==> config.mk <==
export PLATFORM = ihp-sg13g2
export DESIGN_NAME = fnd_display_scheduler
export DESIGN_NICKNAME = d
export VERILOG_FILES = /design/src/rtl/fnd_display_scheduler_pkg.sv /design/src/rtl/fnd_display_scheduler_bin2bcd_seq.sv /design/src/rtl/fnd_display_scheduler.sv
export SDC_FILE = /design/constraint.sdc
export NUM_CORES = 1
export LEC_CHECK = 0
export BUFFER_PORTS_ARGS = -buffer_cell sg13g2_buf_2
export CORE_AREA = 20 20 236 239
export DETAILED_ROUTE_END_ITERATION = 7
export DIE_AREA = 0 0 256 259
export PLACE_DENSITY = 0.37
export SLEW_MARGIN = 20
export SYNTH_ARGS = -nofsm -noshare
export SYNTH_HDL_FRONTEND = slang
export SYNTH_SLANG_ARGS = --single-unit
export TNS_END_PERCENT = 100
==> constraint.sdc <==
create_clock -name clk -period 4.3 [get_ports clk]
set_input_delay 0.43 -clock clk [delete_from_list [all_inputs] [get_ports clk]]
set_output_delay 0.43 -clock clk [all_outputs]
set_load 0.01 [all_outputs]
==> src/rtl/fnd_display_scheduler_pkg.sv <==
// rtl/fnd_display_scheduler_pkg.sv - shared types, constants and segment table for the FND scheduler
package fnd_display_scheduler_pkg;

  typedef enum logic [1:0] {IDLE, LOAD, SHIFT, COMMIT} conv_state_e;
  typedef enum logic {BALANCE, ANIM} disp_mode_e;

  localparam logic [7:0]  SEG_BLANK = 8'hFF;
  localparam logic [3:0]  AN_OFF    = 4'b1111;
  localparam logic [13:0] BIN_MAX   = 14'd9999;

  // Common-anode codes {dp,g,f,e,d,c,b,a}, 0 = lit; entry 9 is leftmost.
  localparam logic [9:0][7:0] SEG_TABLE = {
    8'h90, 8'h80, 8'hF8, 8'h82, 8'h92, 8'h99, 8'hB0, 8'hA4, 8'hF9, 8'hC0
  };

  function automatic logic [7:0] seg_code(input logic [3:0] d);
    logic [7:0] s;
    s = SEG_BLANK;
    for (int i = 0; i < 10; i++) begin
      if (d == 4'(i)) s = SEG_TABLE[i];
    end
    return s;
  endfunction

endpackage

==> src/rtl/fnd_display_scheduler_bin2bcd_seq.sv <==
// rtl/fnd_display_scheduler_bin2bcd_seq.sv - sequential 14-bit binary to 4-digit BCD converter (double dabble)
module bin2bcd_seq
  import fnd_display_scheduler_pkg::*;
(
  input  logic        clk,
  input  logic        reset_n,
  input  logic        start,
  input  logic [13:0] bin,
  output logic        busy,
  output logic        done,
  output logic [15:0] bcd
);

  conv_state_e state_q;
  logic [13:0] op_q;
  logic [29:0] sr_q;
  logic [29:0] sr_adj;
  logic [3:0]  cnt_q;
  logic        busy_q;
  logic        done_q;
  logic [15:0] bcd_q;

  always_comb begin
    sr_adj = sr_q;
    for (int i = 0; i < 4; i++) begin
      if (sr_q[14+4*i +: 4] >= 4'd5) sr_adj[14+4*i +: 4] = sr_q[14+4*i +: 4] + 4'd3;
    end
  end

  // bcd_q only changes in COMMIT so the display never sees a half-converted value.
  always_ff @(posedge clk or negedge reset_n) begin
    if (!reset_n) begin
      state_q <= IDLE;
      op_q    <= '0;
      sr_q    <= '0;
      cnt_q   <= '0;
      busy_q  <= 1'b0;
      done_q  <= 1'b0;
      bcd_q   <= '0;
    end else begin
      case (state_q)
        IDLE: begin
          if (start) begin
            op_q    <= bin;
            busy_q  <= 1'b1;
            state_q <= LOAD;
          end
        end
        LOAD: begin
          sr_q    <= {16'd0, op_q};
          cnt_q   <= '0;
          state_q <= SHIFT;
        end
        SHIFT: begin
          sr_q  <= {sr_adj[28:0], 1'b0};
          cnt_q <= cnt_q + 4'd1;
          if (cnt_q == 4'd13) begin
            done_q  <= 1'b1;
            state_q <= COMMIT;
          end
        end
        COMMIT: begin
          bcd_q   <= sr_q[29:14];
          done_q  <= 1'b0;
          busy_q  <= 1'b0;
          state_q <= IDLE;
        end
        default: state_q <= IDLE;
      endcase
    end
  end

  assign busy = busy_q;
  assign done = done_q;
  assign bcd  = bcd_q;

endmodule

==> src/rtl/fnd_display_scheduler.sv <==
// rtl/fnd_display_scheduler.sv - 4-digit FND multiplexer with BCD conversion and animation override
// Optional: FND_LEADING_ZERO_BLANK_EN blanks leading zero digits in BALANCE mode.
module fnd_display_scheduler
  import fnd_display_scheduler_pkg::*;
#(
  parameter int SCAN_CYCLES  = 100_000,
  parameter int BLANK_CYCLES = 2_000
) (
  input  logic        clk,
  input  logic        reset_n,
  input  logic [13:0] display_data,
  input  logic        coffee_making_flag,
  input  logic [7:0]  animation_seg,
  input  logic [3:0]  animation_an,
  output logic [7:0]  seg,
  output logic [3:0]  an,
  output logic        conv_busy
);

  localparam int CW = (SCAN_CYCLES > 1) ? $clog2(SCAN_CYCLES) : 1;
  localparam logic [CW-1:0] SCAN_LAST = CW'(SCAN_CYCLES - 1);
  localparam logic [CW-1:0] BLANK_END = CW'(BLANK_CYCLES);

  logic [13:0]   clamped;
  logic [13:0]   pend_q;
  logic [13:0]   committed_q;
  logic          start;
  logic          done;
  logic [15:0]   bcd;
  logic [CW-1:0] scan_q;
  logic [1:0]    idx_q;
  disp_mode_e    mode_q;
  logic [7:0]    seg_q, seg_d;
  logic [3:0]    an_q, an_d;
  logic [3:0]    digit;

  assign clamped = (display_data > BIN_MAX) ? BIN_MAX : display_data;
  assign start   = !conv_busy && (clamped != committed_q);

  bin2bcd_seq u_bin2bcd (
    .clk     (clk),
    .reset_n (reset_n),
    .start   (start),
    .bin     (clamped),
    .busy    (conv_busy),
    .done    (done),
    .bcd     (bcd)
  );

`ifdef FND_LEADING_ZERO_BLANK_EN
  logic [3:0] lz;
  always_comb begin
    lz[3] = (bcd[15:12] == 4'd0);
    lz[2] = lz[3] && (bcd[11:8] == 4'd0);
    lz[1] = lz[2] && (bcd[7:4] == 4'd0);
    lz[0] = 1'b0;
  end
`endif

  always_comb begin
    digit = bcd[{idx_q, 2'b00} +: 4];
    seg_d = SEG_BLANK;
    an_d  = AN_OFF;
    if (mode_q == ANIM) begin
      seg_d = animation_seg;
      an_d  = animation_an;
    end else if (scan_q >= BLANK_END) begin
      an_d  = ~(4'b0001 << idx_q);
      seg_d = seg_code(digit);
`ifdef FND_LEADING_ZERO_BLANK_EN
      if (lz[idx_q]) seg_d = SEG_BLANK;
`endif
    end
  end

  // Mode is only sampled at the slot wrap so a digit slot is never split between sources.
  always_ff @(posedge clk or negedge reset_n) begin
    if (!reset_n) begin
      scan_q      <= '0;
      idx_q       <= '0;
      mode_q      <= BALANCE;
      seg_q       <= SEG_BLANK;
      an_q        <= AN_OFF;
      pend_q      <= '0;
      committed_q <= '0;
    end else begin
      if (scan_q == SCAN_LAST) begin
        scan_q <= '0;
        idx_q  <= idx_q + 2'd1;
        mode_q <= coffee_making_flag ? ANIM : BALANCE;
      end else begin
        scan_q <= scan_q + CW'(1);
      end
      seg_q <= seg_d;
      an_q  <= an_d;
      if (start) pend_q <= clamped;
      if (done) committed_q <= pend_q;
    end
  end

  assign seg = seg_q;
  assign an  = an_q;

endmodule
# Word-level counts from Yosys, hierarchy flattened
# Cells that the tools add are included.
# word_totals
wordCells	88
output_inout_bits	13
reg_bits	128
inputBits	29
# classes
addsub	7
bitwise_logic	1
magnitude_cmp	6
mux	30
reduce_logical	11
eq_ne	17
shifts	2
# ops
operator	n
8-bit two-way mux	11
30-bit one-hot mux with 2 select lines	1
4-bit two-way mux	5
17-bit by 1-bit adder with 17-bit output, second input constant	1
17-bit equality test, second input constant	1
17-bit by 11-bit >= comparator with 1-bit output, second input constant	1
17-bit two-way mux	1
4-bit by 3-bit equality test with 1-bit output, second input constant	4
4-bit by 3-bit >= comparator with 1-bit output, second input constant	4
16-bit by 5-bit indexed part select with 4-bit output	1
14-bit greater-than comparator, second input constant	1
14-bit two-way mux	1
14-bit inequality test	1
4-bit by 2-bit adder with 4-bit output, second input constant	3
4-bit equality test, second input constant	3
4-bit by 2-bit equality test with 1-bit output, second input constant	2
2-bit one-hot mux with 4 select lines	1
4-bit one-hot mux with 2 select lines	1
2-bit AND reduction	4
6-bit two-way mux	1
2-bit nonzero test	3
4-bit by 1-bit adder with 4-bit output, second input constant	1
2-bit equality test, second input constant	2
4-bit by 1-bit equality test with 1-bit output, second input constant	1
15 further kinds	19

# Depth between registers and ports, before layout
# depth
ltp_word	14
mapped_depth	11
ltp_nobuf	7

# By module
# Synthesis repeated with hierarchy kept, for this count alone.
# hier_totals
cells_unflattened	595
hier_area_um2	11334.1
# modules_own_cells
module	seq_area_each_um2	n_inst	area_each_um2	cells_each
bin2bcd_seq	3331.2	1	5907.3	316
fnd_display_scheduler	2939.3	1	5426.8	279

# Worst setup path before layout
# OpenSTA, ideal clock, no wires.
# synth_timing
path_type	input port to flip-flop
startpoint	in display_data[13]
endpoint	reg u_bin2bcd.op_q[8]
t_required_ps	4178
setup_ps	122
arrival_time_ps	1824
n_path_buf	4
path_stages	11
slack_ps	2354
cell_sequence	buf_8 > nand4_1 > buf_4 > o21ai_1 > buf_4 > mux2_2 > a21o_1 > and4_2 > nor3_2 > buf_8 > mux2_1
# synth_via
elab_chain_cells	5
# synth_rtl
element	line_no	text
from (decl)	fnd_display_scheduler.sv:11	input logic [13:0] display_data,
14-bit greater-than comparator	fnd_display_scheduler.sv:37	assign clamped = (display_data > BIN_MAX) ? BIN_MAX : display_data;
14-bit two-way mux (*)	fnd_display_scheduler.sv:37	
14-bit inequality test	fnd_display_scheduler.sv:38	assign start = !conv_busy && (clamped != committed_q);
1-bit logical AND	fnd_display_scheduler.sv:38	
2-bit AND reduction (no line)	--	
to (signal assigned)	fnd_display_scheduler_bin2bcd_seq.sv:44	op_q <= bin;
to (decl)	fnd_display_scheduler_bin2bcd_seq.sv:15	logic [13:0] op_q;
# Every way passes the cells marked *; elsewhere a longest branch is shown, timed or not.
# A chain may end at the register's enable or synchronous reset.

# Final worst setup path
# Ends and elaborated chain as after synthesis.

==> results.sh <==
export IMPL_setup_slack_ps=2080
export IMPL_rsz0062_at_grt="no"
export IMPL_ctsResizeCount=0
export IMPL_grt_util_all_layers=0.0410
export IMPL_grtUsagemetal4=0
export IMPL_drc_errors=0
export IMPL_drv_fanout=1
export IMPL_syn_nets=672
export IMPL_internal_power_mw=3.79
export IMPL_num_tap_cells=0
export IMPL_hp_class="in -> reg"
export IMPL_maxCapViolCount=0
export IMPL_whs_ps=175
export IMPL_arrival_ps=2460
export IMPL_comb_power_share=0.206
export IMPL_synth_avg_cell_area_um2=17.8
export IMPL_final_setup_viol_count=0
export IMPL_path_class="in -> reg"
export IMPL_relSlewSlack=0.862
export IMPL_cp_data_required_time_ps=4540
export IMPL_hold_viol=0
export IMPL_vias=4561
export IMPL_violations="fanout limit"
export IMPL_grt_max_degree=17
export IMPL_clockRootBuffer="buf_8"
export IMPL_ir_worst_vdd_mv=7.78
export IMPL_period_needed_ps=2220
export IMPL_power_frac_seq=0.481
export IMPL_nets=772
export IMPL_p_sw_frac=0.229
export IMPL_clk_pin_slew_ps=20
export IMPL_grt_pass1_vias=4903
export IMPL_cts_sinks=128
export IMPL_setup_worst_path_end_class="flip-flop"
export IMPL_drive_gt1_frac=0.144
export IMPL_tightest_slew_ps=346
export IMPL_routed_wl_mm=19.7
export IMPL_startpoint_type="input port"
export IMPL_htree_levels=5
export IMPL_finalNonFillerCells=741
export IMPL_ys_ff_latch=128
export IMPL_yosysSeqAreaShare=0.547
export IMPL_fin_util=0.287
export IMPL_p_sw_mw=1.13
export IMPL_gr_usage_metal3=0.0702
export IMPL_rows=57
export IMPL_n_antenna_cell=0
export IMPL_outcome="complete, but fails checks"
export IMPL_grt_overflow_total=0
export IMPL_drtPass1Iterations=4
export IMPL_p_total_mw=4.92
export IMPL_dp_slack_ps=1680
export IMPL_synth_cell_area_um2=11500
export IMPL_pwr_share_clk=0.313
export IMPL_die_h_um=259
export IMPL_synth_cell_type_count=38
export IMPL_die_w_um=256
export IMPL_clkLatencyLatePin_ps=370
export IMPL_crit_path_max_fanout=8
export IMPL_netlist_instances=643
export IMPL_via_per_inst=6.16
export IMPL_fin_crit_sh=0.517
export IMPL_cts_tree="built"
export IMPL_hpwl_mm=14.8
export IMPL_fin_setup_tns_ps=0
export IMPL_drt_iter0_drc=152
export IMPL_place_gp_congestion=0.500
export IMPL_wl_per_cell_um=26.6
export IMPL_grt_most_used_layer="Metal2"
export IMPL_leakagePower_nw=2150
export IMPL_fillCellCount=3115
export IMPL_placed_area_um2=11800
export IMPL_core_area_um2=46400
export IMPL_portBuffers=41
export IMPL_synth_warnings=1
export IMPL_numCtsBuffers=49
export IMPL_initial_utilization=0.247
export IMPL_p_per_area_nw_per_um2=369
export IMPL_clockBufferDepth=3
export IMPL_metal2_usage=0.0967
export IMPL_finalMaxSlewViolations=0
export IMPL_ios=42
export IMPL_die_area_um2=66300
export IMPL_drtAntennaViolNets=0
export IMPL_design_area_um2=13300
export IMPL_cts_setup_buffers=0
export IMPL_fmax_mhz=450
export IMPL_ctsHoldBuffers=0
export IMPL_clock_skew_ps=4.48
export IMPL_syn_to_final_growth_pct=16.3
export IMPL_place_inst=692
export IMPL_grt_pass1_wl_mm=31.6
export IMPL_antenna_found_initial=0
## synth_stat cells
master / count / area, um^2
inv_1: 43 / 234
mux4_1: 3 / 114
and3_1: 1 / 12.7
or4_1: 2 / 29.0
and4_1: 3 / 43.5
or2_2: 3 / 32.7
or3_1: 1 / 12.7
buf_8: 2 / 47.2
and3_2: 1 / 12.7
or2_1: 15 / 136
xnor2_1: 11 / 160
or3_2: 1 / 14.5
o21ai_1: 98 / 889
nor2_2: 1 / 10.9
buf_4: 4 / 58.1
nand2b_1: 33 / 299
a22oi_1: 15 / 163
mux2_1: 38 / 689
dfrbpq_1: 128 / 6270
and2_1: 10 / 90.7
nand2b_2: 1 / 14.5
nand3b_1: 9 / 114
nor3_2: 1 / 16.3
xor2_1: 13 / 189
nor2b_1: 16 / 145
mux2_2: 8 / 160
a221oi_1: 2 / 29.0
nor3_1: 3 / 27.2
and4_2: 1 / 16.3
buf_2: 1 / 9.07
nand4_1: 5 / 54.4
a21oi_1: 15 / 136
buf_1: 39 / 283
a21o_1: 9 / 114
nand2_1: 38 / 276
nor2_1: 38 / 276
nand3_1: 27 / 245
nor4_1: 4 / 43.5
## layer usage
| layer | part of all wire | vias up | wire length (um) |
|---|---|---|---|
| Metal2 | 0.51 | 2021 | 10100 |
| Metal4 | 0.014 | 2 | 266 |
| Metal1 | - | 2484 | - |
| Metal5 | 0.00015 | - | 3 |
| Metal3 | 0.48 | 54 | 9350 |
## kinds of logic (layout without fill, tap and decap cells)
kind of cell,Yosys count,count (layout),share of synthesized area
compound gates,139,139,0.116
xor+xnor,24,24,0.0304
mux,49,49,0.0840
flops,128,128,0.547
simple gates,214,214,0.168
buf+inv,89,187,0.0551
## layout make-up
cell class / instances / area [um^2] / share of cell area
flip-flops and latches: 128 / 6270 / 0.470
multi-input cells: 426 / 4570 / 0.342
clock buffers: 49 / 1500 / 0.113
repair buffers: 95 / 764 / 0.0573
inverters: 43 / 234 / 0.0175
## registers in the layout, indices dropped and copies added (netlist names)
register and cells:
u_bin2bcd.op_q 14, u_bin2bcd.state_q 2, u_bin2bcd.busy 1, u_bin2bcd.bcd 16, pend_q 14, idx_q 2
an 4, u_bin2bcd.done 1, mode_q 1, committed_q 14, seg 8, scan_q 17
u_bin2bcd.cnt_q 4, u_bin2bcd.sr_q 30
## critical path, cell delays in order
cell	delay [ps]
buf_2	110
nand4_1	310
o21ai_1	380
mux2_2	250
a21o_1	110
and4_2	120
nor3_2	270
buf_1	260
mux2_1	200
## worst paths after layout
path / slack [ps] / end / depth (start not counted) / start
setup / recovery: 2080 / u_bin2bcd.op_q[8]$_DFFE_PN0P_ / 9 / display_data[13]
hold / removal: 170 / seg[7]$_DFF_PN1_ / 2 / animation_seg[7]
setup reg to reg: 2590 / pend_q[0]$_DFFE_PN0P_ / 8 / committed_q[11]$_DFFE_PN0P_
max in group asynchronous: 2850 / an[1]$_DFF_PN1_ / 6 / reset_n
min in group asynchronous: 470 / committed_q[2]$_DFFE_PN0P_ / 2 / reset_n
hold reg to reg: 280 / scan_q[11]$_DFF_PN0_ / 1 / scan_q[11]$_DFF_PN0_
## power groups by stage
| stage | combinational [mW] | sequential (mW) | clock, mW |
|---|---|---|---|
| global route | 1.15 | 2.41 | 1.63 |
| detailed placement | 1.02 | 2.39 | 0 |
| floorplan | 0.854 | 2.30 | 0 |
| CTS | 1.02 | 2.38 | 1.57 |
| global placement | 1.01 | 2.39 | 0 |
| finish | 1.01 | 2.37 | 1.54 |
## layout by cell type (no fill, tap or decap), types with 5 or more instances in the layout
cell,n
a21o_1,9
a21oi_1,15
a22oi_1,15
and2_1,10
buf_1,54
buf_16,16
buf_2,41
buf_8,33
dfrbpq_1,128
inv_1,43
mux2_1,38
mux2_2,8
nand2_1,38
nand2b_1,33
nand3_1,27
nand3b_1,9
nand4_1,5
nor2_1,38
nor2b_1,16
o21ai_1,98
or2_1,15
xnor2_1,11
xor2_1,13
No activity file was read; power rests on OpenSTA's default activity.
